--- config.mk ---
export PLATFORM = asap7
export DESIGN_NAME = pulse_capture_flat
export DESIGN_NICKNAME = d
export VERILOG_FILES = /design/src/rtl/pulse_capture_if.sv /design/src/rtl/pulse_capture.sv /design/src/flat_wrapper.sv
export SDC_FILE = /design/constraint.sdc
export NUM_CORES = 1
export LEC_CHECK = 0
export BUFFER_PORTS_ARGS = -buffer_cell BUFx2_ASAP7_75t_R
export CORE_MARGIN = 1
export CORE_UTILIZATION = 60
export CORNER = TC
export CTS_CLUSTER_DIAMETER = 5
export CTS_CLUSTER_SIZE = 28
export DETAILED_ROUTE_END_ITERATION = 10
export PLACE_DENSITY_LB_ADDON = 0.1
export SLEW_MARGIN = 20
export SYNTH_ARGS = -nofsm -noshare
export SYNTH_HDL_FRONTEND = slang
export SYNTH_SLANG_ARGS = --single-unit
--- constraint.sdc ---
# times in ps, capacitances in fF
create_clock -name clk -period 890 [get_ports clk]
set_clock_uncertainty 5 [all_clocks]
set_input_delay 89 -clock clk [delete_from_list [all_inputs] [get_ports clk]]
set_output_delay 89 -clock clk [all_outputs]
set_load 0.5 [all_outputs]
--- src/rtl/pulse_capture_if.sv ---
// Control/result bundle for pulse_capture: arming, mode, measured pin, timeout limit and the
// valid/ack result handshake with its timeout/overrun pulses.
interface pulse_capture_if #(parameter int COUNTER_SIZE = 32);
  logic                    enable;
  logic [7:0]              captureMode;
  logic                    sig_in;
  logic [COUNTER_SIZE-1:0] timeout_value;
  logic                    ack;
  logic [COUNTER_SIZE-1:0] period;
  logic [COUNTER_SIZE-1:0] width;
  logic                    valid;
  logic                    timeout;
  logic                    overrun;

  modport master (
    output enable, captureMode, sig_in, timeout_value, ack,
    input  period, width, valid, timeout, overrun
  );

  modport slave (
    input  enable, captureMode, sig_in, timeout_value, ack,
    output period, width, valid, timeout, overrun
  );
endinterface

--- src/rtl/pulse_capture.sv ---
// Input capture: period and active width of sig_in in clk cycles; edges act SYNC_STAGES+1 cycles after the pin.
// Result held until ack; a result that lands while one is still unconsumed is dropped and flagged as overrun.
module pulse_capture #(
  parameter int COUNTER_SIZE = 32,
  parameter int SYNC_STAGES  = 2
) (
  input logic            clk,
  input logic            reset,
  pulse_capture_if.slave bus
);
  typedef enum logic [2:0] {IDLE, WAIT_EDGE, ACTIVE, REST, DONE} state_t;

  localparam logic [COUNTER_SIZE-1:0] ONE = {{(COUNTER_SIZE-1){1'b0}}, 1'b1};

  state_t                  state;
  logic [SYNC_STAGES-1:0]  sync;
  logic                    act;
  logic                    act_q;
  logic                    lvl_low;
  logic                    single_shot;
  logic [COUNTER_SIZE-1:0] cnt;
  logic [COUNTER_SIZE-1:0] cnt_inc;
  logic [COUNTER_SIZE-1:0] width_tmp;
  logic [COUNTER_SIZE-1:0] period_q;
  logic [COUNTER_SIZE-1:0] width_q;
  logic                    valid_q;
  logic                    timeout_q;
  logic                    overrun_q;
  logic                    active_edge;
  logic                    inactive_edge;
  logic                    phase_expired;
  logic                    unused_mode;

  assign act           = sync[SYNC_STAGES-1] ^ lvl_low;
  assign active_edge   = act & ~act_q;
  assign inactive_edge = ~act & act_q;
  assign cnt_inc       = cnt + ONE;
  // An all-ones counter is treated as an expired phase even with the timeout disabled.
  assign phase_expired = ((bus.timeout_value != '0) && (cnt_inc == bus.timeout_value)) || (cnt == '1);
  assign unused_mode   = ^bus.captureMode[7:2];

  assign bus.period  = period_q;
  assign bus.width   = width_q;
  assign bus.valid   = valid_q;
  assign bus.timeout = timeout_q;
  assign bus.overrun = overrun_q;

  always_ff @(posedge clk) begin
    if (reset) begin
      state       <= IDLE;
      sync        <= '0;
      act_q       <= 1'b0;
      lvl_low     <= 1'b0;
      single_shot <= 1'b0;
      cnt         <= '0;
      width_tmp   <= '0;
      period_q    <= '0;
      width_q     <= '0;
      valid_q     <= 1'b0;
      timeout_q   <= 1'b0;
      overrun_q   <= 1'b0;
    end else begin
      sync      <= {sync[SYNC_STAGES-2:0], bus.sig_in};
      act_q     <= act;
      timeout_q <= 1'b0;
      overrun_q <= 1'b0;
      if (bus.ack) valid_q <= 1'b0;

      if (!bus.enable) begin
        state       <= IDLE;
        cnt         <= '0;
        lvl_low     <= bus.captureMode[0];
        single_shot <= bus.captureMode[1];
      end else begin
        case (state)
          IDLE: begin
            state <= WAIT_EDGE;
            cnt   <= '0;
          end
          WAIT_EDGE: begin
            if (active_edge) begin
              state <= ACTIVE;
              cnt   <= '0;
            end
          end
          ACTIVE: begin
            if (inactive_edge) begin
              width_tmp <= cnt_inc;
              cnt       <= cnt_inc;
              state     <= REST;
            end else if (phase_expired) begin
              timeout_q <= 1'b1;
              cnt       <= '0;
              state     <= WAIT_EDGE;
            end else begin
              cnt <= cnt_inc;
            end
          end
          REST: begin
            // The closing active edge also opens the next measurement.
            if (active_edge) begin
              if (!valid_q || bus.ack) begin
                period_q <= cnt_inc;
                width_q  <= width_tmp;
                valid_q  <= 1'b1;
              end else begin
                overrun_q <= 1'b1;
              end
              cnt   <= '0;
              state <= single_shot ? DONE : ACTIVE;
            end else if (phase_expired) begin
              timeout_q <= 1'b1;
              cnt       <= '0;
              state     <= WAIT_EDGE;
            end else begin
              cnt <= cnt_inc;
            end
          end
          DONE:    state <= DONE;
          default: state <= IDLE;
        endcase
      end
    end
  end
endmodule
--- src/flat_wrapper.sv ---
// flat-port wrapper written by rule: the top's interface ports become plain ports
module pulse_capture_flat 
#(
  parameter int COUNTER_SIZE = 32,
  parameter int SYNC_STAGES  = 2
)
  (clk, reset, bus_enable, bus_captureMode, bus_sig_in, bus_timeout_value, bus_ack, bus_period, bus_width, bus_valid, bus_timeout, bus_overrun);
  pulse_capture_if #(.COUNTER_SIZE(COUNTER_SIZE)) bus_i ();
  input logic clk;
  input logic reset;
  input wire logic [$bits(bus_i.enable)-1:0] bus_enable;
  input wire logic [$bits(bus_i.captureMode)-1:0] bus_captureMode;
  input wire logic [$bits(bus_i.sig_in)-1:0] bus_sig_in;
  input wire logic [$bits(bus_i.timeout_value)-1:0] bus_timeout_value;
  input wire logic [$bits(bus_i.ack)-1:0] bus_ack;
  output wire logic [$bits(bus_i.period)-1:0] bus_period;
  output wire logic [$bits(bus_i.width)-1:0] bus_width;
  output wire logic [$bits(bus_i.valid)-1:0] bus_valid;
  output wire logic [$bits(bus_i.timeout)-1:0] bus_timeout;
  output wire logic [$bits(bus_i.overrun)-1:0] bus_overrun;
  assign bus_i.enable = bus_enable;
  assign bus_i.captureMode = bus_captureMode;
  assign bus_i.sig_in = bus_sig_in;
  assign bus_i.timeout_value = bus_timeout_value;
  assign bus_i.ack = bus_ack;
  assign bus_period = bus_i.period;
  assign bus_width = bus_i.width;
  assign bus_valid = bus_i.valid;
  assign bus_timeout = bus_i.timeout;
  assign bus_overrun = bus_i.overrun;
  pulse_capture #(.COUNTER_SIZE(COUNTER_SIZE), .SYNC_STAGES(SYNC_STAGES)) u_core (.clk(clk), .reset(reset), .bus(bus_i));
endmodule
==> key figures, run 1 <==
Run status
  • Outcome: complete, no violations

Worst setup path
  • Worst setup EP type: flop
  • RR Startpoint: u_core.cnt[0]$_SDFFE_PP0P_
  • CP Launch Type: flop
  • Max Fanout on Critical Path: 35
  • Worst Path Required: about 960 ps
  • R2r endpoint: u_core.cnt[10]$_SDFFE_PP0P_
  • Crit path DAT: about 700 ps
  • Worst Reg2Reg Path Length in Cells: 9
  • Flop2flop setup slack: 244 ps
  • Crit Path Category: flop to flop

Pwr
  • Leak: between 100 and 150 nW
  • Maximum vdd drop: around 1.3 mV
  • PwrDens: roughly 3300 nW/um^2

Global route
  • Vias in the first global route: slightly below 8,000
  • GRT overflow: 0
  • First-pass GRT wire length: ~3700 um
  • Largest net degree at the start of global routing: 99
  • GR Util All Layers: 0.1156

Finish
  • Share of layout cells above drive strength 1: 0.3755
  • Fill cells: around 1,000
  • # diodes: 0
  • Area Growth Syn to Fin: 11.74%
  • Multi-input combinational cell area: ~60 um^2
  • Nets@finish: ~1,000
  • FF+latch area: 40.53 um^2

CTS
  • CTS tree: built
  • Max Root-Sink Buffers: 2
  • Setup Buffers After CTS: 0
  • H-tree Lvls: 4
  • Clk pin slew, worst setup/hold paths: about 17 ps
  • Cts bufs inserted: 17
  • Post-CTS Resized: 0
  • Clock Latency Late Sink: 85 ps
  • Clk sinks: 139
  • Hold Buf Count CTS: 0
  • Root buf cell: BUFx4

STA
  • Final worst path period share: 0.7258
  • Minimum clock period: ~650 ps
  • Fin. Hold Viols: 0
  • Slew @ Worst Pin: between 200 and 250 ps
  • Max Clk Rate: between 1500 and 2000 MHz
  • Final setup viols: 0
  • RSZ-0062 raised after global routing: false
  • Slew HR: 0.2973
  • Setup_tns: 0 ps
  • Max Slew Vio Count: 0
  • Hold slack: 17.80 ps

Placed design
  • GP Congestion: between 0.5 and 0.6
  • HPWL after DPL: roughly 1600 um
  • PortBufs: 105

Synthesis
  • Yosys reg bits: approximately 140
  • Mapped Cells: approximately 920
  • Leading area contributor after synthesis: DFFHQNx1
  • Synth area leaders: DFFHQNx1 36%, OA211x2 10%, AO21x1 9.1%, INVx1 5.2%, BUFx2 4.1%
  • Post-Syn Area: 113.6 um^2
  • Mean Syn Cell Area: ~0.12 um^2
  • Register area share after synthesis: 0.3567
  • Syn_nets: 967
  • Most common flop cell mapped by yosys: DFFHQNx1
  • Top-area cell type share of the netlist area: 0.3567
  • Netlist cell types: 36
  • Ys Warns: 1
  • Ys async rst share: 0

Floorplanning
  • Io pins: 112
  • Die W: 15.76 um
  • Core Box Area: roughly 190 um^2
  • Die footprint: between 200 and 250 um^2
  • Rows: 50
  • Initial Util: 0.6136
  • Die Height: ~16 um

Routing
  • M4 wire len: between 200 and 250 um
  • DRT antenna net count: 0
  • DRT Wirelength: around 2400 um
  • Drt drc: 0
  • Vias per inst: roughly 7.7
  • Wire per inst: approximately 2.1 um
  • WL M2: about 920 um
  • Detailed-router iteration count before antenna repair: 4
  • Routed wl M3: 1121 um
  • Via count: approximately 8,400
  • 1st-iter DRT viols: ~240

Job
  • Max-Cap Viols: 0

Hold path
  • Worst Hold End: u_core.sync[0]$_SDFF_PP0_
  • Hold-critical path depth: 2
  • Worst hold path class: primary input to flop
  • Worst Hold Launch: bus_sig_in
[final cells by class]
type,instances,area share
Multi-Input combinational cell,575,0.4856
Clock buffer,21,0.03847
Inverter,136,0.04697
Clock inverter,11,0.01700
Timing Repair Buffer,114,0.06971
Tap cell,100,0.02297
Sequential cell,139,0.3192
[layout by cell type (no fill, tap or decap), types with 10 or more instances in the layout]
| cell | count |
|---|---|
| XNOR2x2 | 29 |
| NAND2x1 | 48 |
| OA211x2 | 102 |
| AND2x2 | 14 |
| AO21x1 | 118 |
| NOR2x1 | 24 |
| OR3x1 | 27 |
| AOI21x1 | 26 |
| BUFx10 | 17 |
| OA21x2 | 12 |
| XOR2x2 | 16 |
| INVx1 | 135 |
| OR4x1 | 34 |
| BUFx2 | 105 |
| AOI211x1 | 10 |
| AND3x1 | 13 |
| DFFHQNx1 | 139 |
| OR2x2 | 46 |
[worst max-delay path: stages, from the launching register on]
cell      delay [ps]
DFFHQNx1          93
OR5x1            113
OR3x2             98
NOR2x1            52
OR3x1             26
AND5x1            39
AND5x1            47
AO21x2            78
AOI211x1          43
OA21x2            33
[logic make-up after synthesis]
family          count (synthesis)  synth area share
buf+inv                       208            0.1006
simple gates                  238            0.1981
flops                         139            0.3567
compound gates                292            0.2810
xor+xnor                       45           0.06352
[state kept, by name, indices dropped and copies added, names as in the netlist]
| signal | count |
|---|---|
| u_core.bus.period | 32 |
| u_core.bus.width | 32 |
| u_core.cnt | 32 |
| u_core.width_tmp | 32 |
| u_core.state | 3 |
| u_core.sync | 2 |
| u_core.act_q | 1 |
| u_core.bus.overrun | 1 |
| u_core.bus.timeout | 1 |
| u_core.bus.valid | 1 |
| u_core.lvl_low | 1 |
| u_core.single_shot | 1 |
[cell usage after synthesis, types with 24 or more instances]
master and count:
DFFHQNx1 139, INVx1 136, AO21x1 118, OA211x2 102
BUFx2 64, NAND2x1 48, OR2x2 46, OR4x1 34
XNOR2x2 29, OR3x1 27, AOI21x1 26, NOR2x1 24
[through the flow]
| step | instances | power (mW) | instance area, um^2 | setup WS, ps | utilization |
|---|---|---|---|---|---|
| final | 1096 | 0.4218 | 127.0 | 244.0 | 0.6857 |
| after global routing | 1096 | 0.4290 | 127.0 | 234.0 | 0.6857 |
| after CTS | 1094 | 0.4223 | 126.4 | 256.9 | 0.6825 |
| after detailed placement | 1062 | 0.2128 | 119.3 | 256.4 | 0.6445 |
| after global placement | 1062 | 0.2128 | 119.3 | 259.8 | 0.6445 |
| after floorplan | 922 | 0.2072 | 113.6 | 428.6 | - |
[report_power, final]
part	switching, mW	internal (mW)	total, mW	leakage, nW
sequential	0.000599	0.186	0.187	30.4
clock	0.0893	0.126	0.215	9.18
combinational	0.0115	0.00843	0.0200	87.9
total	0.101	0.320	0.422	127
[worst max path at each step]
stage                               start                       endpoint  slack (ps)  cells past startpoint
2_1_floorplan  u_core.cnt[2]$_SDFFE_PP0P_  u_core.bus.timeout$_SDFF_PP0_         429                     11
3_3_place_gp   u_core.cnt[0]$_SDFFE_PP0P_   u_core.state[0]$_SDFFE_PP0P_         260                      9
3_5_place_dp   u_core.cnt[0]$_SDFFE_PP0P_   u_core.state[0]$_SDFFE_PP0P_         256                      9
4_1_cts        u_core.cnt[0]$_SDFFE_PP0P_    u_core.cnt[14]$_SDFFE_PP0P_         257                      9
5_1_grt        u_core.cnt[0]$_SDFFE_PP0P_    u_core.cnt[13]$_SDFFE_PP0P_         234                      9
6_report       u_core.cnt[0]$_SDFFE_PP0P_    u_core.cnt[10]$_SDFFE_PP0P_         244                      9
[per-layer routing]
metal,share of wire,up-vias,global-route usage
M4,0.10,84,0.02539
M7,0,-,0
M1,-,3297,-
M2,0.39,4543,0.2816
M6,0,0,0
M5,0.032,0,0.03369
M3,0.48,515,0.2229
(Power assumes the default switching activity.)
==> run 2, diff against run 1 <==
- CORE_UTILIZATION: 60 -> 59
- clock period: 890 -> 600 ps (I/O delays scaled with it)
==> key figures, run 2 (same netlist as run 1, synthesis figures left out) <==
STA
  • RSZ-0062 raised after global routing: false
  • Setup_tns: 0 ps
  • Slew HR: 0.1655
  • Final setup viols: 0
  • Slew @ Worst Pin: between 200 and 300 ps
  • Final worst path period share: 0.9188
  • Max Slew Vio Count: 0
  • Fin. Hold Viols: 0
  • Minimum clock period: 551.3 ps
  • Final worst slack: around 50 ps
  • Hold slack: between 7 and 8 ps
  • Max Clk Rate: between 1500 and 2000 MHz

CTS
  • H-tree Lvls: 4
  • Setup Buffers After CTS: 0
  • Clk sinks: ~140
  • Max Root-Sink Buffers: 2
  • Hold Buf Count CTS: 2
  • Cts bufs inserted: 17
  • Clock Latency Late Sink: between 80 and 90 ps
  • CTS tree: built
  • Post-CTS Resized: 0
  • Clk pin slew, worst setup/hold paths: approximately 17 ps
  • Root buf cell: BUFx4

Pwr
  • Leak: between 100 and 150 nW
  • Overall Power: 602.5 uW
  • PwrDens: ~4700 nW/um^2
  • Maximum vdd drop: around 1.9 mV

Floorplanning
  • Initial Util: 0.5969
  • Die footprint: between 200 and 300 um^2
  • Die Height: between 15 and 20 um
  • Die W: 15.88 um
  • Rows: a little over 50
  • Core Box Area: between 150 and 200 um^2
  • Io pins: around 110

Routing
  • Drt drc: 0
  • 1st-iter DRT viols: around 300
  • Detailed-router iteration count before antenna repair: 4
  • DRT antenna net count: 0
  • DRT Wirelength: 2352 um
  • Vias per inst: ~7.6
  • Wire per inst: roughly 2.1 um
  • Via count: between 8,000 and 9,000

Worst setup path
  • Crit Path Category: flop to flop
  • Critical Path Start: u_core.cnt[2]$_SDFFE_PP0P_
  • Worst setup EP type: flop
  • Max Fanout on Critical Path: 14
  • RR Startpoint: u_core.cnt[2]$_SDFFE_PP0P_
  • Worst Path Required: 671 ps
  • Crit path DAT: 622 ps
  • CP Launch Type: flop

Finish
  • Area Growth Syn to Fin: 11.73%
  • Nets@finish: between 1,000 and 1,500
  • Share of layout cells above drive strength 1: 0.3823
  • Layout Cells excl Fill: around 1,100
  • Fin util: 0.6669
  • Commonest cells after routing, fill and taps aside: 139 x DFFHQNx1, 135 x INVx1, 118 x AO21x1
  • Commonest non-fill, non-tap cell in the layout: DFFHQNx1
  • Finished Cell Area: 126.9 um^2
  • # diodes: 0

Global route
  • GR Util All Layers: 0.1142
  • First-pass GRT wire length: roughly 3700 um
  • Vias in the first global route: about 7,400
  • Largest net degree at the start of global routing: a little under 100
  • GRT overflow: 0

Run status
  • Outcome: complete, no violations

Placed design
  • Placed cell count: around 1,100
  • Total placed instance area: 120.4 um^2
  • GP Congestion: 0.5478
  • PortBufs: around 110
  • Pre-CTS setup slack: ~64 ps
  • HPWL after DPL: about 1700 um

Hold path
  • Worst Hold Launch: bus_sig_in
  • Worst hold path class: primary input to flop

Job
  • Max-Cap Viols: 0
run 2: cell types whose count changed in the layout (fill, tap and decap cells not counted), sizes merged:
cell,delta
BUF,+11
CKINVDC,-1
INV,+1
run 2: final cells by class:
cell class                 count  area [um^2]
timing repair buffer         125        9.521
sequential                   139        40.53
multi-input combinational    575        61.66
fill                        1062        63.41
inverter                     136        5.963
clock inverter                11        1.779
tap                          102        2.974
clock buffer                  21        4.520
run 2: report_power, final:
part | total (mW) | switching (mW) | internal (mW)
Combinational | 0.0308 | 0.0172 | 0.0134
Sequential | 0.277 | 0.000845 | 0.276
Clock | 0.295 | 0.125 | 0.170
run 2: worst paths after layout:
path,slack (ps),cells past startpoint,endpoint
setup / recovery,49,11,u_core.cnt[13]$_SDFFE_PP0P_
hold / removal,7,3,u_core.sync[0]$_SDFF_PP0_
setup reg to reg,49,11,u_core.cnt[13]$_SDFFE_PP0P_
hold reg to reg,44,1,u_core.sync[1]$_SDFF_PP0_
run 2: critical path, stage by stage (launching register included):
cell and delay [ps]:
DFFHQNx1 73, OR5x1 76, BUFx6f 36, OR4x1 54
NAND3x1 26, AND5x1 43, AND5x1 43, AND5x1 46
AO21x2 42, BUFx3 38, AOI211x1 23, OA21x2 30
run 2: per-layer routing:
| metal | vias to the layer above | global-route usage | wire [um] |
|---|---|---|---|
| M1 | 3319 | - | - |
| M2 | 4529 | 0.2870 | 951 |
| M3 | 485 | 0.2165 | 1102 |
| M4 | 70 | 0.02646 | 230 |
| M5 | 0 | 0.02962 | 68 |
| M6 | 0 | 0 | 0 |
| M7 | - | 0 | 0 |
==> run 3, diff against run 2 <==
- ABC_AREA: default -> 1
- CELL_PAD_IN_SITES_DETAIL_PLACEMENT: default -> 1
- CELL_PAD_IN_SITES_GLOBAL_PLACEMENT: default -> 2
- CORE_UTILIZATION: 59 -> 38
==> key figures, run 3 <==
Routing
  • DRT Wirelength: 2628 um
  • Via count: 7,713
  • Detailed-router iteration count before antenna repair: 3
  • Drt drc: 0
  • DRT antenna net count: 0
  • Vias per inst: roughly 6.6
  • Wire per inst: around 2.2 um
  • 1st-iter DRT viols: roughly 90

STA
  • Max Slew Vio Count: 0
  • Fin. Hold Viols: 0
  • Hold slack: between 6 and 7 ps
  • Final setup viols: 0
  • Minimum clock period: a little over 500 ps
  • Setup_tns: 0 ps
  • RSZ-0062 raised after global routing: false
  • Slew @ Worst Pin: 202.6 ps
  • Slew HR: 0.3670
  • Final worst path period share: 0.8538
  • Max Clk Rate: between 1500 and 2000 MHz

CTS
  • Clk sinks: between 100 and 150
  • CTS tree: built
  • Cts bufs inserted: 17
  • H-tree Lvls: 4
  • Post-CTS Resized: 0
  • Max Root-Sink Buffers: 2
  • Setup Buffers After CTS: 0
  • Clk pin slew, worst setup/hold paths: 17 ps
  • Root buf cell: BUFx4
  • Clock Latency Late Sink: ~86 ps

Synthesis
  • Count leader, synth: NAND2x1
  • Leading area contributor after synthesis: DFFHQNx1
  • Most common flop cell mapped by yosys: DFFHQNx1
  • Register area share after synthesis: 0.3572
  • Ys Warns: 1
  • Mean Syn Cell Area: roughly 0.12 um^2
  • Syn_nets: 984
  • Yosys reg bits: between 100 and 150
  • Mapped Cells: approximately 940
  • Top-area cell type share of the netlist area: 0.3572
  • Ys async rst share: 0
  • Synth area leaders: DFFHQNx1 36%, NAND2x1 12%, AOI21x1 9.4%, NOR2x1 7.7%, OA21x2 7.0%
  • Post-Syn Area: ~110 um^2
  • Synth top cells by count: 155 x NAND2x1, 145 x INVx1, 139 x DFFHQNx1
  • Netlist cell types: 27

Finish
  • Commonest non-fill, non-tap cell in the layout: NAND2x1
  • Commonest cells after routing, fill and taps aside: 155 x NAND2x1, 141 x INVx1, 139 x DFFHQNx1
  • # diodes: 0
  • Area Growth Syn to Fin: 14.60%
  • Fin util: 0.4438
  • Share of layout cells above drive strength 1: 0.2980
  • Nets@finish: approximately 1,100
  • Layout Cells excl Fill: 1,173
  • Finished Cell Area: approximately 130 um^2

Floorplanning
  • Rows: 63
  • Die Height: a little under 20 um
  • Die W: between 15 and 20 um
  • Die footprint: 371.7 um^2
  • Initial Util: 0.3873
  • Io pins: 112
  • Core Box Area: between 200 and 300 um^2

Pwr
  • PwrDens: 4831 nW/um^2
  • Maximum vdd drop: 1.615 mV
  • Leak: roughly 120 nW

Global route
  • Largest net degree at the start of global routing: 65
  • GR Util All Layers: 0.08814
  • GRT overflow: 0
  • First-pass GRT wire length: approximately 4000 um
  • Vias in the first global route: about 7,400

Placed design
  • Total placed instance area: approximately 120 um^2
  • Placed cell count: between 1,000 and 1,500
  • PortBufs: 105
  • HPWL after DPL: between 1500 and 2000 um
  • GP Congestion: ~0.53

Worst setup path
  • Most frequent cell on the critical path: NAND2x1
  • Slowest library cell on the worst path: DFFHQNx1
  • Worst setup EP type: flop
  • Delay-heaviest family, CP: simple AND/OR/NAND/NOR gates
  • CP Launch Type: flop
  • Worst Path Required: 663 ps
  • Worst stage delay on the critical path: between 90 and 100 ps
  • Worst Path Buf+Inv: 1
  • Crit path cell chain: NOR2x2 -> NAND2x2 -> NOR2x2 -> NAND2x2 -> OAI21x1 -> AND2x2 -> XOR2x2 -> NOR2x1 -> NAND2x1 -> NOR2x1 -> NAND2x1 -> OAI21x1 -> AOI21x1 -> BUFx6f -> NAND2x1 -> AOI21x1
  • Max Fanout on Critical Path: 33
  • Crit path DAT: ~580 ps
  • Crit Path Category: flop to flop

Hold path
  • Worst hold path class: primary input to flop

Job
  • Max-Cap Viols: 0

Run status
  • Outcome: complete, no violations
run 3: routing by layer:
layer / track usage / wire, um / vias up
M1: - / - / 3160
M2: 0.2217 / 1224 / 4244
M3: 0.1695 / 1211 / 230
M4: 0.01724 / 121 / 79
M5: 0.02158 / 71 / 0
M6: 0 / 0 / 0
M7: 0 / 0 / -
run 3: cell families after synthesis:
group	after synthesis	share of synthesized area
AND/OR/NAND/NOR	335	0.2834
AO/OA/AOI/OAI	254	0.2398
buffers and inverters	187	0.08544
flip-flops	139	0.3572
XOR/XNOR	24	0.03418
run 3: final timing paths:
check,start,depth (start not counted),end,slack [ps]
max,u_core.cnt[0]$_SDFFE_PP0P_,16,u_core.cnt[13]$_SDFFE_PP0P_,88
min reg2reg,u_core.sync[0]$_SDFF_PP0_,1,u_core.sync[1]$_SDFF_PP0_,38
max reg2reg,u_core.cnt[0]$_SDFFE_PP0P_,16,u_core.cnt[13]$_SDFFE_PP0P_,88
min,bus_sig_in,3,u_core.sync[0]$_SDFF_PP0_,6
run 3: layout make-up:
class	instances	area (um^2)
sequential	139	40.53
fill	1927	163.0
inverter	146	6.459
tap	126	3.674
timing repair buffer	117	9.171
multi-input combinational	613	63.25
clock buffer	20	4.447
clock inverter	12	2.508
run 3: worst register-to-register path: stages, from the launching register on:
cell      delay (ps)
DFFHQNx1          90
NOR2x2            33
NAND2x2           22
NOR2x2            33
NAND2x2           50
OAI21x1           19
AND2x2            30
XOR2x2            37
NOR2x1            11
NAND2x1           14
NOR2x1            14
NAND2x1           14
OAI21x1           18
AOI21x1           19
BUFx6f            42
NAND2x1           30
AOI21x1           15
run 3: timing repair:
item	4_1_cts	5_1_grt
endpoints found under the setup margin	0	0
hold buffers	4	0
hold endpoints to repair	4	0
run 3: metrics by stage:
step | total power, mW | worst slack, ps
after CTS | 0.6325 | 81.43
after global placement | 0.3230 | 96.44
final | 0.6282 | 87.71
after global routing | 0.6421 | 64.23
after detailed placement | 0.3230 | 94.29
after floorplan | 0.3134 | 151.3
run 3: power by group:
| part | internal, mW | leakage [nW] | total (mW) | switching [mW] |
|---|---|---|---|---|
| Combinational | 0.0150 | 79.6 | 0.0372 | 0.0221 |
| Clock | 0.173 | 8.90 | 0.314 | 0.141 |
| Sequential | 0.276 | 30.4 | 0.277 | 0.00101 |
